The PDK used here is IHP SG13G2 with a modified .lib file: the timing, capacitance and power values were changed, while the .lef, .gds and wire RC files are unchanged. All results below are for the modified .lib, and differ from what the original PDK gives.

File: config.mk
export PLATFORM = ihp-sg13g2
export DESIGN_NAME = fetch_queue_flat
export DESIGN_NICKNAME = d
export VERILOG_FILES = /design/src/rtl/fetch_queue_if.sv /design/src/rtl/fetch_queue.sv /design/src/flat_wrapper.sv
export SDC_FILE = /design/constraint.sdc
export NUM_CORES = 1
export LEC_CHECK = 0
export BUFFER_PORTS_ARGS = -buffer_cell sg13g2_buf_2
export CORE_UTILIZATION = 63
export DETAILED_ROUTE_END_ITERATION = 16
export GPL_TIMING_DRIVEN = 0
export LIB_FILES = /design/modified/sg13g2_stdcell_typ_1p20V_25C.lib
export PLACE_DENSITY = 0.88
export SYNTH_ARGS = -nofsm -noshare
export SYNTH_HDL_FRONTEND = slang
export SYNTH_SLANG_ARGS = --single-unit
File: constraint.sdc
create_clock -name Clk -period 2.3 [get_ports Clk]
set_clock_uncertainty 0.2 [all_clocks]
set_input_delay 0.345 -clock Clk [delete_from_list [all_inputs] [get_ports Clk]]
set_output_delay 0.345 -clock Clk [all_outputs]
set_load 0.01 [all_outputs]
File: src/rtl/fetch_queue_if.sv
// Fetch-queue bus: instruction-memory handshake, stage-3 redirect and decode-side head.
// master = fetch_queue side, slave = memory/pipeline side.
interface fetch_queue_if;
    logic        ImemReq;
    logic [31:0] ImemAddr;
    logic        ImemAck;
    logic [31:0] ImemData;
    logic        Redirect;
    logic [31:0] RedirectAddr;
    logic        Stall;
    logic [31:0] InstructionOut;
    logic [31:0] PC4Out;
    logic        Valid;

    modport master (
        output ImemReq, ImemAddr, InstructionOut, PC4Out, Valid,
        input  ImemAck, ImemData, Redirect, RedirectAddr, Stall
    );

    modport slave (
        input  ImemReq, ImemAddr, InstructionOut, PC4Out, Valid,
        output ImemAck, ImemData, Redirect, RedirectAddr, Stall
    );
endinterface

File: src/rtl/fetch_queue.sv
// MIPS fetch front end: PC, single-outstanding imem fetch FSM and instruction FIFO.
// Define FETCH_PERF_EN to add the FetchCount/FlushCount performance counters.
module fetch_queue #(
    parameter int unsigned DEPTH    = 4,
    parameter logic [31:0] RESET_PC = 32'h0000_0000
) (
    input logic           Clk,
    input logic           Rst,
    fetch_queue_if.master bus_io
`ifdef FETCH_PERF_EN
    ,
    output logic [31:0]   FetchCount,
    output logic [31:0]   FlushCount
`endif
);

    localparam int unsigned PtrW = $clog2(DEPTH);
    localparam int unsigned CntW = PtrW + 1;

    typedef enum logic [1:0] {StIdle, StBusy, StDrop} state_e;

    state_e            state_q, state_d;
    logic [31:0]       pc_q, pc_d;
    logic [31:0]       addr_q, addr_d;
    logic [PtrW-1:0]   wr_ptr_q, wr_ptr_d;
    logic [PtrW-1:0]   rd_ptr_q, rd_ptr_d;
    logic [CntW-1:0]   count_q, count_d;
    logic [31:0]       instr_mem [DEPTH];
    logic [31:0]       pc4_mem   [DEPTH];

    logic req, valid, push, pop, pending, issue_ok;

    always_comb begin
        req     = (state_q != StIdle);
        valid   = (count_q != '0);
        // Only data fetched in BUSY belongs to the current stream; DROP data is stale.
        push    = (state_q == StBusy) && bus_io.ImemAck && !bus_io.Redirect;
        pop     = valid && !bus_io.Stall && !bus_io.Redirect;
        pending = req && !bus_io.ImemAck;
    end

    always_comb begin
        wr_ptr_d = wr_ptr_q;
        rd_ptr_d = rd_ptr_q;
        count_d  = count_q;
        if (bus_io.Redirect) begin
            wr_ptr_d = '0;
            rd_ptr_d = '0;
            count_d  = '0;
        end else begin
            if (push) wr_ptr_d = wr_ptr_q + PtrW'(1);
            if (pop)  rd_ptr_d = rd_ptr_q + PtrW'(1);
            case ({push, pop})
                2'b10:   count_d = count_q + CntW'(1);
                2'b01:   count_d = count_q - CntW'(1);
                default: count_d = count_q;
            endcase
        end
    end

    // Occupancy after this edge; any in-flight request has completed when this is used.
    assign issue_ok = (count_d < CntW'(DEPTH));

    always_comb begin
        state_d = state_q;
        pc_d    = pc_q;
        addr_d  = addr_q;
        if (bus_io.Redirect) begin
            pc_d = {bus_io.RedirectAddr[31:2], 2'b00};
            if (pending) begin
                state_d = StDrop;
                // Entering DROP from BUSY: freeze the in-flight address.
                if (state_q == StBusy) addr_d = pc_q;
            end else begin
                state_d = StBusy;
            end
        end else begin
            case (state_q)
                StIdle: begin
                    if (issue_ok) state_d = StBusy;
                end
                StBusy: begin
                    if (bus_io.ImemAck) begin
                        pc_d    = pc_q + 32'd4;
                        state_d = issue_ok ? StBusy : StIdle;
                    end
                end
                StDrop: begin
                    if (bus_io.ImemAck) state_d = issue_ok ? StBusy : StIdle;
                end
                default: state_d = StIdle;
            endcase
        end
    end

    always_ff @(posedge Clk or negedge Rst) begin
        if (!Rst) begin
            state_q  <= StIdle;
            pc_q     <= {RESET_PC[31:2], 2'b00};
            addr_q   <= {RESET_PC[31:2], 2'b00};
            wr_ptr_q <= '0;
            rd_ptr_q <= '0;
            count_q  <= '0;
        end else begin
            state_q  <= state_d;
            pc_q     <= pc_d;
            addr_q   <= addr_d;
            wr_ptr_q <= wr_ptr_d;
            rd_ptr_q <= rd_ptr_d;
            count_q  <= count_d;
        end
    end

    always_ff @(posedge Clk) begin
        if (push) begin
            instr_mem[wr_ptr_q] <= bus_io.ImemData;
            pc4_mem[wr_ptr_q]   <= pc_q + 32'd4;
        end
    end

    always_comb begin
        bus_io.ImemReq        = req;
        bus_io.ImemAddr       = (state_q == StDrop) ? addr_q : pc_q;
        bus_io.Valid          = valid;
        bus_io.InstructionOut = valid ? instr_mem[rd_ptr_q] : 32'h0;
        bus_io.PC4Out         = valid ? pc4_mem[rd_ptr_q] : 32'h0;
    end

`ifdef FETCH_PERF_EN
    logic [31:0] fetch_cnt_q, fetch_cnt_d;
    logic [31:0] flush_cnt_q, flush_cnt_d;

    always_comb begin
        fetch_cnt_d = fetch_cnt_q;
        flush_cnt_d = flush_cnt_q;
        if (push)            fetch_cnt_d = fetch_cnt_q + 32'd1;
        if (bus_io.Redirect) flush_cnt_d = flush_cnt_q + 32'd1;
    end

    always_ff @(posedge Clk or negedge Rst) begin
        if (!Rst) begin
            fetch_cnt_q <= '0;
            flush_cnt_q <= '0;
        end else begin
            fetch_cnt_q <= fetch_cnt_d;
            flush_cnt_q <= flush_cnt_d;
        end
    end

    assign FetchCount = fetch_cnt_q;
    assign FlushCount = flush_cnt_q;
`endif

endmodule

File: src/flat_wrapper.sv
// flat-port wrapper written by rule: the top's interface ports become plain ports
module fetch_queue_flat 
#(
    parameter int unsigned DEPTH    = 4,
    parameter logic [31:0] RESET_PC = 32'h0000_0000
)
  (Clk, Rst, bus_io_ImemReq, bus_io_ImemAddr, bus_io_InstructionOut, bus_io_PC4Out, bus_io_Valid, bus_io_ImemAck, bus_io_ImemData, bus_io_Redirect, bus_io_RedirectAddr, bus_io_Stall);
  fetch_queue_if bus_io_i ();
  input logic Clk;
  input logic Rst;
  output wire logic [$bits(bus_io_i.ImemReq)-1:0] bus_io_ImemReq;
  output wire logic [$bits(bus_io_i.ImemAddr)-1:0] bus_io_ImemAddr;
  output wire logic [$bits(bus_io_i.InstructionOut)-1:0] bus_io_InstructionOut;
  output wire logic [$bits(bus_io_i.PC4Out)-1:0] bus_io_PC4Out;
  output wire logic [$bits(bus_io_i.Valid)-1:0] bus_io_Valid;
  input wire logic [$bits(bus_io_i.ImemAck)-1:0] bus_io_ImemAck;
  input wire logic [$bits(bus_io_i.ImemData)-1:0] bus_io_ImemData;
  input wire logic [$bits(bus_io_i.Redirect)-1:0] bus_io_Redirect;
  input wire logic [$bits(bus_io_i.RedirectAddr)-1:0] bus_io_RedirectAddr;
  input wire logic [$bits(bus_io_i.Stall)-1:0] bus_io_Stall;
  assign bus_io_ImemReq = bus_io_i.ImemReq;
  assign bus_io_ImemAddr = bus_io_i.ImemAddr;
  assign bus_io_InstructionOut = bus_io_i.InstructionOut;
  assign bus_io_PC4Out = bus_io_i.PC4Out;
  assign bus_io_Valid = bus_io_i.Valid;
  assign bus_io_i.ImemAck = bus_io_ImemAck;
  assign bus_io_i.ImemData = bus_io_ImemData;
  assign bus_io_i.Redirect = bus_io_Redirect;
  assign bus_io_i.RedirectAddr = bus_io_RedirectAddr;
  assign bus_io_i.Stall = bus_io_Stall;
  fetch_queue #(.DEPTH(DEPTH), .RESET_PC(RESET_PC)) u_core (.Clk(Clk), .Rst(Rst), .bus_io(bus_io_i));
endmodule
File: ihp-sg13g2_excerpts/config.mk
# From ihp-sg13g2/config.mk (excerpt)
# The design's config.mk overrides what is set with ?=.
export DONT_USE_CELLS += \
sg13g2_lgcp_1 \
sg13g2_sighold \
sg13g2_slgcp_1 \
sg13g2_dfrbp_2
export IO_PLACER_V ?= Metal2
export IO_PLACER_H ?= Metal3
export CORE_MARGIN ?= 17.5
export PLACE_DENSITY ?= 0.65
export MIN_ROUTING_LAYER    ?= Metal2
export MAX_ROUTING_LAYER    ?= Metal5
File: ihp-sg13g2_excerpts/tech.lef
# From ihp-sg13g2/lef/sg13g2_tech.lef (excerpt)
LAYER Metal1
  TYPE ROUTING ;
  DIRECTION HORIZONTAL ;
  PITCH 0.42 ;
  WIDTH 0.16 ;
END Metal1
LAYER Metal2
  TYPE ROUTING ;
  DIRECTION VERTICAL ;
  PITCH 0.48 ;
  WIDTH 0.20 ;
END Metal2
LAYER Metal3
  TYPE ROUTING ;
  DIRECTION HORIZONTAL ;
  PITCH 0.42 ;
  WIDTH 0.20 ;
END Metal3
LAYER Metal4
  TYPE ROUTING ;
  DIRECTION VERTICAL ;
  PITCH 0.48 ;
  WIDTH 0.20 ;
END Metal4
LAYER Metal5
  TYPE ROUTING ;
  DIRECTION HORIZONTAL ;
  PITCH 0.42 ;
  WIDTH 0.20 ;
END Metal5
# From ihp-sg13g2/lef/sg13g2_stdcell.lef (excerpt)
SITE CoreSite
  CLASS CORE ;
  SIZE 0.48 BY 3.78 ;
END CoreSite
File: ihp-sg13g2_excerpts/setRC.tcl
# From ihp-sg13g2/setRC.tcl (excerpt)
# kohm/um and pF/um, for estimates until the routed wires are extracted.
set_layer_rc -layer Metal2 -resistance 2.53519E-03 -capacitance 1.69121E-04
set_layer_rc -layer Metal3 -resistance 1.54329E-03 -capacitance 1.82832E-04
set_layer_rc -layer Metal4 -resistance 6.31424E-04 -capacitance 1.66454E-04
set_layer_rc -layer Metal5 -resistance 6.84051E-04 -capacitance 8.57431E-05
set_wire_rc -signal -resistance 2.07259E-03 -capacitance 1.73072E-04
set_wire_rc -clock -resistance 2.48603E-03 -capacitance 1.44812E-04
File: ihp-sg13g2_excerpts/modified/cells.lib
/* Modified .lib (not the original IHP SG13G2 values) */
/* Excerpt of the modified library that the flow read. It holds, for a selection of cell families,
   the type with the most total area after synthesis of the first run. Some cells of the worst setup
   path after synthesis of the first run are included. Some of that path's arcs have their delay
   table, with only the index points near the path's slews and loads. Of an arc's conditions, only
   those that set its delay on the path are kept. Further tables are examples, with their first few
   index points only. Other cells, attributes and tables are omitted. */
/* /design/modified/sg13g2_stdcell_typ_1p20V_25C.lib (modified) */
library (sg13g2_stdcell_typ_1p20V_25C) {
  delay_model : table_lookup;
  capacitive_load_unit (1,pf);
  leakage_power_unit : "1pW";
  time_unit : "1ns";
  voltage_unit : "1V";
  nom_voltage : 1.2;
  power_lut_template (POWER_7x7ds1) {
    variable_1 : input_transition_time;
    variable_2 : total_output_net_capacitance;
  }
  lu_table_template (TIMING_DELAY_7x7ds1) {
    variable_1 : input_net_transition;
    variable_2 : total_output_net_capacitance;
  }
  power_lut_template (passive_POWER_7x1ds1) {
    variable_1 : input_transition_time;
  }
  cell (sg13g2_a21oi_1) {
    area : 9.072;
    cell_leakage_power : 90.4368;
    pin (Y) {
      direction : "output";
      function : "!((A1*A2)+B1)";
      timing () {
        related_pin : "A1";
        timing_sense : negative_unate;
        timing_type : combinational;
        cell_rise (TIMING_DELAY_7x7ds1) {
          index_1 ("0.0186, 0.0966");
          index_2 ("0.001, 0.0234, 0.039");
          values ( \
            "0.0309607, 0.117944, 0.177366", \
            "0.0479475, 0.139367, 0.199069" \
          );
        }
      }
      internal_power () {
        related_pin : "B1";
        rise_power (POWER_7x7ds1) {
          index_1 ("0.0186, 0.0966, 0.174");
          index_2 ("0.001, 0.0234, 0.039");
          values ( \
            "0.00165358, 0.00198351, 0.00195307", \
            "0.00160976, 0.00180001, 0.00183542", \
            "0.00172331, 0.00174356, 0.00178744" \
          );
        }
      }
    }
    pin (A1) {
      direction : "input";
      capacitance : 0.00256183;
    }
    pin (A2) {
      direction : "input";
      capacitance : 0.00259207;
    }
    pin (B1) {
      direction : "input";
      capacitance : 0.00244655;
    }
  }
  cell (sg13g2_and2_1) {
    area : 9.072;
    cell_leakage_power : 99.0792;
    pin (X) {
      direction : "output";
      function : "(A*B)";
      timing () {
        related_pin : "A";
        timing_sense : positive_unate;
        timing_type : combinational;
        cell_rise (TIMING_DELAY_7x7ds1) {
          index_1 ("0.0186, 0.0966");
          index_2 ("0.001, 0.0234, 0.039");
          values ( \
            "0.0444193, 0.0905049, 0.119786", \
            "0.0659864, 0.112724, 0.141954" \
          );
        }
      }
    }
    pin (A) {
      direction : "input";
      capacitance : 0.00249171;
    }
    pin (B) {
      direction : "input";
      capacitance : 0.0024854;
    }
  }
  cell (sg13g2_buf_1) {
    area : 7.2576;
    cell_leakage_power : 57.3648;
    pin (X) {
      direction : "output";
      function : "A";
      timing () {
        related_pin : "A";
        timing_sense : positive_unate;
        timing_type : combinational;
        cell_rise (TIMING_DELAY_7x7ds1) {
          index_1 ("0.0186, 0.0966");
          index_2 ("0.001, 0.0234, 0.039, 0.0648, 0.108");
          values ( \
            "0.0437368, 0.101477, 0.139824, 0.203121, 0.308853", \
            "0.0730174, 0.131321, 0.16973, 0.232927, 0.338821" \
          );
        }
      }
    }
    pin (A) {
      direction : "input";
      capacitance : 0.00158437;
    }
  }
  cell (sg13g2_buf_2) {
    area : 9.072;
    pin (X) {
      direction : "output";
      function : "A";
      timing () {
        related_pin : "A";
        timing_sense : positive_unate;
        timing_type : combinational;
        cell_rise (TIMING_DELAY_7x7ds1) {
          index_1 ("0.0186, 0.0966, 0.174, 0.3294");
          index_2 ("0.0468, 0.078, 0.1296, 0.216");
          values ( \
            "0.111058, 0.149571, 0.212888, 0.318837", \
            "0.144956, 0.183427, 0.2467, 0.352445", \
            "0.167578, 0.206107, 0.269459, 0.375241", \
            "0.202151, 0.240053, 0.303036, 0.40854" \
          );
        }
      }
    }
    pin (A) {
      direction : "input";
      capacitance : 0.00183348;
    }
  }
  cell (sg13g2_dfrbpq_1) {
    area : 48.9888;
    cell_leakage_power : 260.363;
    pin (Q) {
      direction : "output";
      function : "IQ";
      timing () {
        related_pin : "CLK";
        timing_sense : non_unate;
        timing_type : rising_edge;
        cell_rise (TIMING_DELAY_7x7ds1) {
          index_1 ("0.0186, 0.0966");
          index_2 ("0.001, 0.0234");
          values ( \
            "0.151623, 0.214909", \
            "0.188067, 0.251911" \
          );
        }
      }
    }
    pin (CLK) {
      direction : "input";
      capacitance : 0.00213265;
      internal_power () {
        rise_power (passive_POWER_7x1ds1) {
          index_1 ("0.0186, 0.0966, 0.174");
          values ( \
            "0.0111573, 0.0107671, 0.0107938" \
          );
        }
      }
    }
    pin (D) {
      direction : "input";
      capacitance : 0.00109311;
    }
    pin (RESET_B) {
      direction : "input";
      capacitance : 0.00391673;
    }
    ff (IQ,IQN) {
      clear : "RESET_B'";
      clocked_on : "CLK";
      next_state : "D";
    }
  }
  cell (sg13g2_inv_1) {
    area : 5.4432;
    cell_leakage_power : 42.2121;
    pin (Y) {
      direction : "output";
      function : "!(A)";
      timing () {
        related_pin : "A";
        timing_sense : negative_unate;
        timing_type : combinational;
        cell_rise (TIMING_DELAY_7x7ds1) {
          index_1 ("0.0186, 0.0966, 0.174");
          index_2 ("0.001, 0.0234, 0.039");
          values ( \
            "0.0150122, 0.0619747, 0.09354", \
            "0.0290784, 0.0929867, 0.12581", \
            "0.0361053, 0.117552, 0.154203" \
          );
        }
      }
    }
    pin (A) {
      direction : "input";
      capacitance : 0.00203589;
    }
  }
  cell (sg13g2_mux2_1) {
    area : 18.144;
    cell_leakage_power : 157.657;
    pin (X) {
      direction : "output";
      function : "(!S*A0)+(S*A1)";
      internal_power () {
        related_pin : "S";
        rise_power (POWER_7x7ds1) {
          index_1 ("0.0186, 0.0966, 0.174");
          index_2 ("0.001, 0.0234, 0.039");
          values ( \
            "0.00744295, 0.00775504, 0.00777759", \
            "0.00736805, 0.00766432, 0.00771221", \
            "0.00734247, 0.00758068, 0.00763119" \
          );
        }
      }
    }
    pin (A0) {
      direction : "input";
      capacitance : 0.00264152;
    }
    pin (A1) {
      direction : "input";
      capacitance : 0.00274038;
    }
    pin (S) {
      direction : "input";
      capacitance : 0.00479779;
    }
  }
  cell (sg13g2_mux4_1) {
    area : 38.1024;
    pin (X) {
      direction : "output";
      function : "(A0*(!S0*!S1))+(A1*(S0*!S1))+(A2*(!S0*S1))+(A3*(S0*S1))";
      timing () {
        related_pin : "S0";
        timing_sense : negative_unate;
        timing_type : combinational;
        when : "(A2 * !A3 * S1)";
        cell_fall (TIMING_DELAY_7x7ds1) {
          index_1 ("0.174, 0.3294, 0.6408");
          index_2 ("0.001, 0.0234, 0.039");
          values ( \
            "0.283057, 0.371036, 0.414523", \
            "0.323564, 0.411335, 0.454646", \
            "0.384082, 0.472145, 0.515312" \
          );
        }
      }
    }
    pin (A0) {
      direction : "input";
      capacitance : 0.00264328;
    }
    pin (A1) {
      direction : "input";
      capacitance : 0.00262175;
    }
    pin (A2) {
      direction : "input";
      capacitance : 0.002642;
    }
    pin (A3) {
      direction : "input";
      capacitance : 0.00270067;
    }
    pin (S0) {
      direction : "input";
      capacitance : 0.00783634;
    }
    pin (S1) {
      direction : "input";
      capacitance : 0.00476715;
    }
  }
  cell (sg13g2_nand2_1) {
    area : 7.2576;
    cell_leakage_power : 40.6228;
    pin (Y) {
      direction : "output";
      function : "!(A*B)";
      timing () {
        related_pin : "A";
        timing_sense : negative_unate;
        timing_type : combinational;
        cell_rise (TIMING_DELAY_7x7ds1) {
          index_1 ("0.0186, 0.0966, 0.174");
          index_2 ("0.001, 0.0234");
          values ( \
            "0.0245354, 0.0938091", \
            "0.047202, 0.139874", \
            "0.0585136, 0.176373" \
          );
        }
      }
    }
    pin (A) {
      direction : "input";
      capacitance : 0.00297251;
    }
    pin (B) {
      direction : "input";
      capacitance : 0.00306746;
    }
  }
  cell (sg13g2_nor2_1) {
    area : 7.2576;
    cell_leakage_power : 37.3156;
    pin (Y) {
      direction : "output";
      function : "!(A+B)";
    }
    pin (A) {
      direction : "input";
      capacitance : 0.0022501;
    }
    pin (B) {
      direction : "input";
      capacitance : 0.0021601;
    }
  }
  cell (sg13g2_nor2b_1) {
    area : 9.072;
    pin (Y) {
      direction : "output";
      function : "!(A+!B_N)";
      timing () {
        related_pin : "B_N";
        timing_sense : positive_unate;
        timing_type : combinational;
        cell_fall (TIMING_DELAY_7x7ds1) {
          index_1 ("0.0186, 0.0966");
          index_2 ("0.001, 0.0234");
          values ( \
            "0.0453751, 0.0869476", \
            "0.0710893, 0.113571" \
          );
        }
      }
    }
    pin (A) {
      direction : "input";
      capacitance : 0.00216338;
    }
    pin (B_N) {
      direction : "input";
      capacitance : 0.00167679;
    }
  }
  cell (sg13g2_o21ai_1) {
    area : 9.072;
    cell_leakage_power : 112.71;
    pin (Y) {
      direction : "output";
      function : "!((A1+A2)*B1)";
      timing () {
        related_pin : "A1";
        timing_sense : negative_unate;
        timing_type : combinational;
        cell_rise (TIMING_DELAY_7x7ds1) {
          index_1 ("0.0186, 0.0966, 0.174");
          index_2 ("0.001, 0.0234, 0.039");
          values ( \
            "0.0421101, 0.140885, 0.20852", \
            "0.0600694, 0.1613, 0.229113", \
            "0.0717469, 0.178772, 0.246833" \
          );
        }
      }
    }
    pin (A1) {
      direction : "input";
      capacitance : 0.0023938;
    }
    pin (A2) {
      direction : "input";
      capacitance : 0.00237183;
    }
    pin (B1) {
      direction : "input";
      capacitance : 0.00227884;
    }
  }
  cell (sg13g2_or3_1) {
    area : 12.7008;
    cell_leakage_power : 49.9884;
    pin (X) {
      direction : "output";
      function : "(A+B+C)";
      timing () {
        related_pin : "A";
        timing_sense : positive_unate;
        timing_type : combinational;
        cell_rise (TIMING_DELAY_7x7ds1) {
          index_1 ("0.0186, 0.0966");
          index_2 ("0.001, 0.0234, 0.039");
          values ( \
            "0.0561641, 0.115011, 0.153039", \
            "0.0917345, 0.150925, 0.188918" \
          );
        }
      }
    }
    pin (A) {
      direction : "input";
      capacitance : 0.00233481;
    }
    pin (B) {
      direction : "input";
      capacitance : 0.00227487;
    }
    pin (C) {
      direction : "input";
      capacitance : 0.00216277;
    }
  }
  cell (sg13g2_tiehi) {
    area : 7.2576;
    cell_leakage_power : 34.8397;
    pin (L_HI) {
      direction : "output";
      function : "1";
    }
  }
  cell (sg13g2_xor2_1) {
    area : 14.5152;
    cell_leakage_power : 77.6231;
    pin (X) {
      direction : "output";
      function : "(A^B)";
      timing () {
        related_pin : "A";
        timing_sense : non_unate;
        timing_type : combinational;
        cell_rise (TIMING_DELAY_7x7ds1) {
          index_1 ("0.0186, 0.0966");
          index_2 ("0.001, 0.0234");
          values ( \
            "0.0516791, 0.167787", \
            "0.0768588, 0.196915" \
          );
        }
      }
    }
    pin (A) {
      direction : "input";
      capacitance : 0.00580272;
    }
    pin (B) {
      direction : "input";
      capacitance : 0.00518697;
    }
  }
}
Results with the modified .lib:
* Yosys cells after proc, flatten, opt, wreduce, memory -nomap -nowiden
Memories as Yosys holds them, arrays and structs flattened. Index checks and enable logic that the tools add are counted. Widths: inputs -> output; s select.
Storage, ports and cells: bits in registers 73, memories kept 2, word-level logic and storage cells 59, bits in writable memories 256, bits of input ports 69
Memories:
- u_core.instr_mem | depth 4, bits a word 32, rd ports 1, clocked after Yosys merged registers in 0, write ports 1, line fetch_queue.sv:28 | logic [31:0] instr_mem [DEPTH];
- u_core.pc4_mem | depth 4, bits a word 32, rd ports 1, clocked after Yosys merged registers in 0, write ports 1, line fetch_queue.sv:29 | logic [31:0] pc4_mem [DEPTH];
Operators by class: multiplexer cells 20, $lt $le $gt $ge 1, reductions and logical operators 19, add/sub/neg operators 5, equality and inequality tests 6
Operators by type and width (count):
- $mux 32 | 6
- $add 32x3->32 const B | 1
- $mux 2 | 8
- $reduce_bool 2->1 | 5
- $pmux 3 s2 | 1
- $logic_and 1x1->1 | 5
- $add 2x1->2 const B | 2
- $eq 2x1->1 const B | 2
- $eq 2x2->1 const B | 2
- $pmux 2 s2 | 1
- $reduce_and 2->1 | 2
- $add 3x1->3 const B | 1
- $logic_not 1->1 | 3
- $lt 3x3->1 const B | 1
- $mux 1 | 3
- $mux 3 | 1
- $ne 3x1->1 const B | 1
- $ne 3x2->1 const B | 1
- $reduce_and 3->1 | 1
- $reduce_bool 3->1 | 1
- $sub 3x1->3 const B | 1
- $logic_not 2->1 | 1
- $reduce_or 2->1 | 1

* Longest topological paths before layout
Gate-level depths: netlist of the first run.
depth in word-level cells 11, gate-level depth with buffers 9, gate-level depth less buffers 5

* Worst setup path before layout of the first run
Ideal clock, no wire load.
kind register to output, start point reg u_core.rd_ptr_q[0], end point out bus_io_InstructionOut[0], data required time 1.755 ns, arrival 0.934 ns, buffers on the path 3, cell stages (with the launch flop) 6, path slack 0.821 ns, cell sequence dfrbpq_1 buf_1 buf_1 buf_2 mux4_1 nor2b_1
Between the ends: cells in the longest elaborated chain, start to end 2
RTL lines:
- from (decl) | line fetch_queue.sv:26 | logic [PtrW-1:0] rd_ptr_q, rd_ptr_d;
- from (signal assigned) | line fetch_queue.sv:109 | rd_ptr_q <= rd_ptr_d;
- $mem_v2 4x32
- $mux 32 | line fetch_queue.sv:125 | bus_io.InstructionOut = valid ? instr_mem[rd_ptr_q] : 32'h0;
- to (decl) | line flat_wrapper.sv:13 | output wire logic [$bits(bus_io_i.InstructionOut)-1:0] bus_io_InstructionOut;
No other way between the ends.

* Worst setup path in the final report of the first run
start point reg u_core.rd_ptr_q[0], end point out bus_io_PC4Out[22]
Between the ends: cells in the longest elaborated chain, start to end 2
RTL lines:
- $mem_v2 4x32
- $mux 32 | line fetch_queue.sv:126 | bus_io.PC4Out = valid ? pc4_mem[rd_ptr_q] : 32'h0;
- to (decl) | line flat_wrapper.sv:14 | output wire logic [$bits(bus_io_i.PC4Out)-1:0] bus_io_PC4Out;
No other way between the ends.

* Use of the excerpt's cells after synthesis of the first run
Cells by type:
- dfrbpq_1 | count 317, total area 15529.4 µm²
- mux2_1 | count 181, total area 3284.1 µm²
- mux4_1 | count 62, total area 2362.3 µm²
- a21oi_1 | count 120, total area 1088.6 µm²
- nor2_1 | count 141, total area 1023.3 µm²
- xor2_1 | count 40, total area 580.6 µm²
- nor2b_1 | count 63, total area 571.5 µm²
- buf_1 | count 73, total area 529.8 µm²
- nand2_1 | count 59, total area 428.2 µm²
- buf_2 | count 47, total area 426.4 µm²
- o21ai_1 | count 41, total area 372.0 µm²
- inv_1 | count 13, total area 70.8 µm²
- and2_1 | count 6, total area 54.4 µm²
- or3_1 | count 2, total area 25.4 µm²
- tiehi | count 1, total area 7.3 µm²
- types not in the excerpt (16) | count 107, total area 1299.1 µm²
- total | count 1273, total area 27653.3 µm²

* Slew, load and delay along the worst setup path after synthesis of the first run
Ideal clock, no wire load.
Launch: kind register to output, clock arrival at the launching flip-flop 0.0000 ns
Arc by arc:
- dfrbpq_1 | pins CLK -> Q, transitions rise -> rise, input transition 0.0000 ns, fanout 1, load capacitance 0.0016 pF, cell delay 0.1446 ns, output arrival 0.1446 ns
- buf_1 | pins A -> X, transitions rise -> rise, input transition 0.0189 ns, fanout 2, load capacitance 0.0032 pF, cell delay 0.0495 ns, output arrival 0.1942 ns
- buf_1 | pins A -> X, transitions rise -> rise, input transition 0.0208 ns, fanout 9, load capacitance 0.0467 pF, cell delay 0.1595 ns, output arrival 0.3537 ns
- buf_2 | pins A -> X, transitions rise -> rise, input transition 0.1739 ns, fanout 10, load capacitance 0.0934 pF, cell delay 0.2250 ns, output arrival 0.5786 ns
- mux4_1 | pins S0 -> X, transitions rise -> fall, input transition 0.1749 ns, fanout 1, load capacitance 0.0016 pF, cell delay 0.2859 ns, output arrival 0.8645 ns
- nor2b_1 | pins B_N -> Y, transitions fall -> fall, input transition 0.0395 ns, fanout 1, load capacitance 0.0100 pF, cell delay 0.0691 ns, output arrival 0.9336 ns
End of the path: arrival 0.9336 ns, data required time 1.7550 ns, path slack 0.8214 ns

Results with the modified .lib:
==> impl_metrics.yaml, run 1 <==
floorplan:
  die_width_um: 245
  tap_cells: 0
  fp.dieH_um: 245
  io-pin-count: 167
  dieArea_sq_um: 59800
  rows: 55
  core_sq_um: 43400
  start_util_pct: 63.7
cts:
  path_clk_slew_ps: 20
  cts_tree: "done"
  htree_num_levels: 3
  cts_root_buffer: "buf_8"
  clock_sinks: 317
  ctsLongestPathBuffers: 3
  clkLatencyLatePin_ps: 240
  cts_made_buffers: 49
  ctsHoldBuffers: 0
detailed_routing:
  drc: 0
  ant_nets: 0
  first_iter_violations: 921
  drtPass1Iterations: 5
  drt_wl_total_um: 58200
  num_vias: 11400
  viasPerCell: 6.22
  wl_per_cell_um: 31.8
flow_run:
  maxCapViolCount: 0
critical_path:
  worstSetupStartpointType: "flop"
  arrival_ps: 1640
  cp_max_fo: 8
  ff2ff_path_depth: 12
  crit_end: "bus_io_PC4Out[22]"
  critPathRequiredTime_ps: 1750
  r2r_end: "u_core.pc4_mem[1][19]"
  timing_worst_setup_path_type: "reg2out"
  crit_path_start: "u_core.rd_ptr_q[0]"
  endpoint_kind: "output port"
  rrSetupSlack_ps: 130
  r2r_start: "u_core.state_q[0]"
grt:
  grt_use_total_pct: 12.7
  grt_pass1_vias: 11800
  antenna_found_initial: 0
  overflow: 0
  grt_max_degree: 9
  grt_pass1_wl_um: 87700
placed_design:
  place.gp.congestion: 0.551
  placed_area_sq_um: 31600
  hpwl_um: 43600
  numPortBuffers: 158
  dp_cells: 1777
yosys:
  ys.flop_type: "dfrbpq_1"
  synth-seq-cells: 317
  netlist_instances: 1273
  synth_area_sq_um: 27700
  ys_warn_count: 1
  ys_seq_area_share_pct: 56.2
  avgSynthCellArea_sq_um: 21.7
  synth_cell_type_count: 31
sta:
  drv_slew: 0
  drv_fanout: 0
  hold_viol_final: 0
  max_freq_ghz: 0.457
  fin_crit_ps: 2190
  setup-tns-final_ps: 0
  relSlewSlack_pct: 85.9
  rsz0062_at_grt: "no"
  setup_viol: 0
  fin_crit_sh_pct: 95.1
  tightest_slew_ps: 354
pwr:
  peakVddDrop_mv: 6.42
  power_density_nw_per_um2: 536
  p_leak_nw: 496
final_layout:
  drive_above_1_share_pct: 14.9
  nets: 1897
  design_area_sq_um: 33700
  area.growth.synth_to_final_pct: 21.7
  fin_util_pct: 77.5
  layout.cells.non_filler: 1827
  n_antenna_cell: 0
hold_path:
  hold_class: "in2reg"
run_status:
  status: "complete, no violations"
## kinds of logic after synthesis
logic type	Yosys count	share of synthesized area (%)
AO/OA/AOI/OAI	162	5.33
XOR/XNOR	65	3.41
buffers and inverters	141	4.31
flip-flops	317	56.2
multiplexers	245	20.6
other	2	0.0525
AND/OR/NAND/NOR	341	10.2
## layout by cell type (no fill, tap or decap), types with 10 or more instances in the layout
master and n:
dfrbpq_1 317, nor2b_1 63, xnor2_1 25, buf_2 211, buf_1 163, a21oi_1 120, nand4_1 16, o21ai_1 41
nand2_1 59, nor4_1 10, tiehi 248, nor2_1 141, mux2_1 181, xor2_1 40, nand3_1 29, buf_16 41
inv_1 13, mux4_1 62, buf_8 12
## state kept, by name, indices dropped and copies added (netlist names)
name / cells
u_core.addr_q: 30
u_core.count_q: 3
u_core.instr_mem: 128
u_core.pc4_mem: 120
u_core.pc_q: 30
u_core.rd_ptr_q: 2
u_core.state_q: 2
u_core.wr_ptr_q: 2
## worst min-delay path by stage
stage,start,end,slack (ps),depth (start not counted)
after floorplan,u_core.addr_q[18],u_core.addr_q[18],40,2
after global placement,u_core.addr_q[8],u_core.addr_q[8],50,2
final,bus_io_RedirectAddr[15],u_core.pc_q[15],40,3
after global routing,bus_io_RedirectAddr[15],u_core.pc_q[15],20,3
after detailed placement,u_core.pc4_mem[2][5],u_core.pc4_mem[2][5],50,2
after CTS,bus_io_RedirectAddr[15],u_core.pc_q[15],20,3
## cells in the mapped netlist (8+ instances only)
| master | count | area [sq um] |
|---|---|---|
| nor4_1 | 10 | 109 |
| dfrbpq_1 | 317 | 15500 |
| nand3_1 | 29 | 263 |
| o21ai_1 | 41 | 372 |
| xor2_1 | 40 | 581 |
| nor2_1 | 141 | 1020 |
| mux4_1 | 62 | 2360 |
| nor2b_1 | 63 | 572 |
| xnor2_1 | 25 | 363 |
| nand2_1 | 59 | 428 |
| buf_2 | 47 | 426 |
| inv_1 | 13 | 70.8 |
| nand4_1 | 16 | 174 |
| buf_1 | 73 | 530 |
| mux2_1 | 181 | 3280 |
| nor3_1 | 8 | 72.6 |
| a21oi_1 | 120 | 1090 |
## final cells by class
| cell class | count | area, sq um |
|---|---|---|
| flip-flops and latches | 317 | 15500 |
| multi-input cells | 813 | 10900 |
| fillers | 1613 | 9750 |
| repair buffers | 254 | 2140 |
| clock buffers | 50 | 2050 |
| tie cells | 252 | 1830 |
| plain buffers | 128 | 1120 |
| inverters | 13 | 70.8 |
## layer usage
metal | routed length, um | vias to the layer above | GRT usage, %
Metal5 | 10 | - | 0
Metal4 | 2790 | 2 | 0.716
Metal3 | 24300 | 368 | 18.8
Metal2 | 31100 | 5376 | 32.9
Metal1 | - | 5610 | -
## worst max-delay path: stages, from the launching register on
cell and delay [ps]:
dfrbpq_1 170, buf_1 80, buf_1 100, buf_1 200, buf_2 160, buf_2 220
mux4_1 310, nor2b_1 80, buf_2 80
## power breakdown
part / total, mW / internal, mW / switching [mW]
registers: 10.3 / 9.79 / 0.548
logic: 3.06 / 1.74 / 1.32
clock network: 4.63 / 3.32 / 1.31
total: 18.0 / 14.9 / 3.18
## metrics by stage
stage | setup WS (ps) | power [mW] | hold WS [ps]
2_1_floorplan | 821 | 12.2 | 39.6
3_3_place_gp | 516 | 13.1 | 48.6
3_5_place_dp | 46.8 | 13.3 | 51.2
4_1_cts | 4.44 | 18.0 | 21.7
5_1_grt | 7.43 | 18.6 | 17.7
6_report | 113 | 18.0 | 41.4
## timing repair
item                                    CTS  global route
setup buffers                             0             0
endpoints found under the hold margin     0             0
endpoints found under the setup margin   12            25
gates resized for setup                   3             3
(Power assumes the default switching activity.)
==> inputs of run 2 (changes only) <==
Settings changed: CORE_UTILIZATION 63 to 55, PLACE_DENSITY 0.88 to 0.78.
Results with the modified .lib:
==> impl_metrics.yaml, run 2 (same netlist as run 1, synthesis figures left out) <==
grt:
  grt_pass1_wl_um: 86500
  grt_use_total_pct: 11.0
  grt_max_degree: 9
  grt_pass1_vias: 11800
  overflow: 0
  antenna_found_initial: 0
floorplan:
  fp.dieH_um: 259
  die_width_um: 259
  tap_cells: 0
  dieArea_sq_um: 67200
  rows: 58
  start_util_pct: 56.4
  core_sq_um: 49000
  io-pin-count: 167
placed_design:
  place.gp.congestion: 0.552
  dp_cells: 1777
  numPortBuffers: 158
  hpwl_um: 44200
detailed_routing:
  wl_per_cell_um: 31.2
  drt_wl_total_um: 57100
  num_vias: 11100
  viasPerCell: 6.04
  drtPass1Iterations: 4
  first_iter_violations: 528
  drc: 0
  ant_nets: 0
sta:
  drv_fanout: 0
  setup_viol: 0
  drv_slew: 0
  fin_crit_ps: 2170
  fin_crit_sh_pct: 94.5
  setup-tns-final_ps: 0
  tightest_slew_ps: 425
  relSlewSlack_pct: 83.0
  hold_viol_final: 0
  max_freq_ghz: 0.460
  rsz0062_at_grt: "no"
critical_path:
  r2r_start: "u_core.pc_q[5]"
  rrSetupSlack_ps: 200
  timing_worst_setup_path_type: "reg2out"
  ff2ff_path_depth: 13
  critPathRequiredTime_ps: 1750
  endpoint_kind: "output port"
  r2r_end: "u_core.pc_q[19]"
  cp_max_fo: 8
  arrival_ps: 1630
  crit_path_start: "u_core.state_q[1]"
  crit_end: "bus_io_ImemAddr[30]"
  worstSetupStartpointType: "flop"
pwr:
  intPower_mw: 14.9
  peakVddDrop_mv: 10.4
  power_density_nw_per_um2: 533
  p_seq_share_pct: 57.4
  p_comb_share_pct: 16.9
  clkPwrFrac_pct: 25.7
  p_leak_nw: 694
  swShare_pct: 17.2
  switchingPower_mw: 3.09
cts:
  clock_sinks: 317
  ctsLongestPathBuffers: 3
  ctsHoldBuffers: 0
  clkLatencyLatePin_ps: 240
  cts_root_buffer: "buf_8"
  cts_tree: "done"
  cts_made_buffers: 49
  htree_num_levels: 3
  path_clk_slew_ps: 20
final_layout:
  fin_util_pct: 68.7
  final_cell_mix: "dfrbpq_1, tiehi, buf_2, mux2_1, buf_1"
  filler_cell_count: 2154
  nets: 1900
  layout.cells.non_filler: 1830
  final_common_cell: "dfrbpq_1"
  regMostFlops: "u_core.instr_mem"
  drive_above_1_share_pct: 14.9
  largest_register_ffs: 128
  layout.area.seq_sq_um: 15500
  largestRegisters: "u_core.instr_mem (128), u_core.pc4_mem (120)"
  area.growth.synth_to_final_pct: 21.8
  multi_input_area_sq_um: 10900
  n_antenna_cell: 0
flow_run:
  maxCapViolCount: 0
hold_path:
  hold_depth: 2
  hold_class: "in2reg"
run_status:
  status: "complete, no violations"
run 2: worst min-delay path by stage:
stage / startpoint / to / slack, ps
global route: bus_io_RedirectAddr[12] / u_core.pc_q[12] / 20
detailed placement: u_core.pc4_mem[1][5] / u_core.pc4_mem[1][5] / 50
floorplan: u_core.addr_q[18] / u_core.addr_q[18] / 40
CTS: bus_io_ImemAck / u_core.state_q[1] / 20
finish: bus_io_ImemAck / u_core.state_q[1] / 50
global placement: u_core.addr_q[8] / u_core.addr_q[8] / 50
run 2: power by group through the flow:
| stage | Sequential [mW] | Clock [mW] | Combinational (mW) |
|---|---|---|---|
| 2_1_floorplan | 10.1 | 0 | 2.05 |
| 3_3_place_gp | 10.3 | 0 | 2.85 |
| 3_5_place_dp | 10.3 | 0 | 3.01 |
| 4_1_cts | 10.3 | 4.63 | 3.04 |
| 5_1_grt | 10.4 | 4.83 | 3.33 |
| 6_report | 10.3 | 4.62 | 3.03 |
run 2: routing by layer:
layer / share of wire [%] / track usage [%] / wire length [um] / up-vias
Metal1: - / - / - / 5604
Metal2: 53 / 27.5 / 30300 / 5194
Metal3: 44 / 17.4 / 25000 / 252
Metal4: 3.1 / 0.293 / 1800 / 0
Metal5: 0 / 0 / 0 / -
run 2: layout make-up:
class                      count  area share, %
sequential                   317           46.1
tie                          252           5.43
inverter                      13          0.210
multi-input combinational    813           32.4
clock buffer                  50           6.09
buffer                       128           3.33
timing repair buffer         257           6.43
run 2: critical path, stage by stage (launching register included):
cell and delay, ps:
dfrbpq_1 160, buf_1 80, inv_1 40, nor2_1 40, buf_1 100, buf_1 200, buf_1 170, buf_1 240
mux2_1 260, buf_2 90
run 2: stage by stage:
| stage | total power [mW] | worst slack, ps | hold WS (ps) | instance area, sq um |
|---|---|---|---|---|
| 6_report | 18.0 | 126 | 45.5 | 33700 |
| 2_1_floorplan | 12.2 | 821 | 39.6 | 29500 |
| 5_1_grt | 18.5 | 7.53 | 16.5 | 33700 |
| 4_1_cts | 18.0 | 2.27 | 18.8 | 33700 |
| 3_3_place_gp | 13.1 | 394 | 47.6 | 30900 |
| 3_5_place_dp | 13.3 | -153 | 51.5 | 31600 |
run 2: repair_timing:
item,CTS,global route
setup buffers,0,3
resized for setup,5,1
endpoints found under the setup margin,33,93
hold endpoints to repair,0,0
pin swaps,0,1
==> inputs of run 3 (changes only) <==
Settings changed: GPL_TIMING_DRIVEN 0 to default.
Results with the modified .lib:
==> impl_metrics.yaml, run 3 (same netlist as run 1, synthesis figures left out) <==
detailed_routing:
  first_iter_violations: 528
  viasPerCell: 5.91
  drt-metal2-wl_um: 26300
  ant_nets: 0
  num_vias: 10400
  route.metal4.wl_um: 1190
  top_layer_used: "Metal4"
  drtPass1Iterations: 4
  wl_metal3_um: 22900
  wl_per_cell_um: 28.7
  drt_wl_total_um: 50400
  drc: 0
hold_path:
  holdPathEnd: "u_core.state_q[1]"
  hold_depth: 2
  hold_class: "in2reg"
  min_from: "bus_io_ImemAck"
cts:
  path_clk_slew_ps: 20
  cts_setup_buffers: 0
  cts_made_buffers: 49
  clkLatencyLatePin_ps: 240
  ctsHoldBuffers: 0
  cts_resized: 0
  cts_root_buffer: "buf_8"
  cts_tree: "done"
  htree_num_levels: 3
  clock_sinks: 317
  ctsLongestPathBuffers: 3
floorplan:
  start_util_pct: 56.4
  die_width_um: 259
  core_sq_um: 49000
  fp.dieH_um: 259
  io-pin-count: 167
  tap_cells: 0
  dieArea_sq_um: 67200
  rows: 58
sta:
  setup-tns-final_ps: 0
  tightest_slew_ps: 383
  max_freq_ghz: 0.514
  setup_ws_ps: 354
  fin_crit_sh_pct: 84.6
  relSlewSlack_pct: 84.7
  whs_ps: 44.7
  hold_viol_final: 0
  rsz0062_at_grt: "no"
  drv_slew: 0
  setup_viol: 0
  drv_fanout: 0
  fin_crit_ps: 1950
final_layout:
  area.growth.synth_to_final_pct: 19.2
  filler_cell_count: 2168
  largest_register_ffs: 128
  nets: 1825
  drive_above_1_share_pct: 12.9
  design_area_sq_um: 33000
  final_common_cell: "dfrbpq_1"
  final_cell_mix: "dfrbpq_1, tiehi, mux2_1, buf_2, nor2_1"
  largestRegisters: "u_core.instr_mem (128), u_core.pc4_mem (120)"
  regMostFlops: "u_core.instr_mem"
  n_antenna_cell: 0
pwr:
  peakVddDrop_mv: 6.67
  power_density_nw_per_um2: 541
  p_leak_nw: 721
critical_path:
  crit_path_cell_trace: "buf_2 > buf_2 > mux4_1 > nor2b_1 > buf_2"
  worstSetupStartpointType: "flop"
  arrival_ps: 1400
  cp_max_fo: 8
  r2r_start: "u_core.pc_q[7]"
  rrSetupSlack_ps: 500
  r2r_end: "u_core.pc4_mem[1][19]"
  critPathRequiredTime_ps: 1750
  cpMaxStageDelayCell: "dfrbpq_1"
  slowest_delay_ps: 310
  crit_top_cell: "buf_2"
  endpoint_kind: "output port"
  ff2ff_path_depth: 8
  timing_worst_setup_path_type: "reg2out"
placed_design:
  placed_area_sq_um: 30900
  hpwl_um: 38900
  place.gp.congestion: 0.546
  post-place-ws_ps: 407
  numPortBuffers: 160
grt:
  antenna_found_initial: 0
  grt_pass1_vias: 11200
  grt_pass1_wl_um: 78000
  grt_max_degree: 9
  overflow: 0
  grt_use_total_pct: 9.67
run_status:
  status: "complete, no violations"
flow_run:
  maxCapViolCount: 0
## run 3: per-stage QoR
step / power [mW] / instances / utilization, %
6_report: 17.8 / 1755 / 67.2
5_1_grt: 18.4 / 1755 / 67.2
4_1_cts: 17.9 / 1755 / 67.2
3_5_place_dp: 13.3 / 1705 / 63.0
3_3_place_gp: 13.1 / 1705 / 63.0
2_1_floorplan: 12.2 / 1523 / -
## run 3: layout make-up
type / instances / area, sq um / area share [%]
sequential: 317 / 15500 / 47.1
clock buffer: 50 / 2050 / 6.22
tie: 252 / 1830 / 5.55
multi-input combinational: 813 / 10900 / 33.1
inverter: 13 / 70.8 / 0.215
timing repair buffer: 310 / 2560 / 7.78
## run 3: worst max-delay path: cells and delay by family, from the launching register on
kind / cells / cell delay [ps]
buffers and inverters: 3 / 470
DFF: 1 / 310
muxes: 1 / 310
and+or+nand+nor: 1 / 70
## run 3: worst max-delay path by stage
stage               depth (start not counted)  slack (ps)                   endpoint               start
floorplan                                   5         820   bus_io_InstructionOut[0]  u_core.rd_ptr_q[0]
global placement                            6         460     u_core.instr_mem[1][4]      bus_io_ImemAck
detailed placement                          6         410     u_core.instr_mem[1][2]      bus_io_ImemAck
CTS                                         5         310          bus_io_PC4Out[23]  u_core.rd_ptr_q[0]
global route                                5         220          bus_io_PC4Out[23]  u_core.rd_ptr_q[0]
finish                                      5         350  bus_io_InstructionOut[19]  u_core.rd_ptr_q[0]
## run 3: layer usage
metal / vias up / track usage (%)
Metal4: 0 / 0.325
Metal5: - / 0
Metal1: 5452 / -
Metal2: 4744 / 23.3
Metal3: 171 / 15.8
## run 3: power by group
part | switching, mW | internal [mW]
clock network | 1.27 | 3.32
logic | 1.17 | 1.68
registers | 0.579 | 9.79
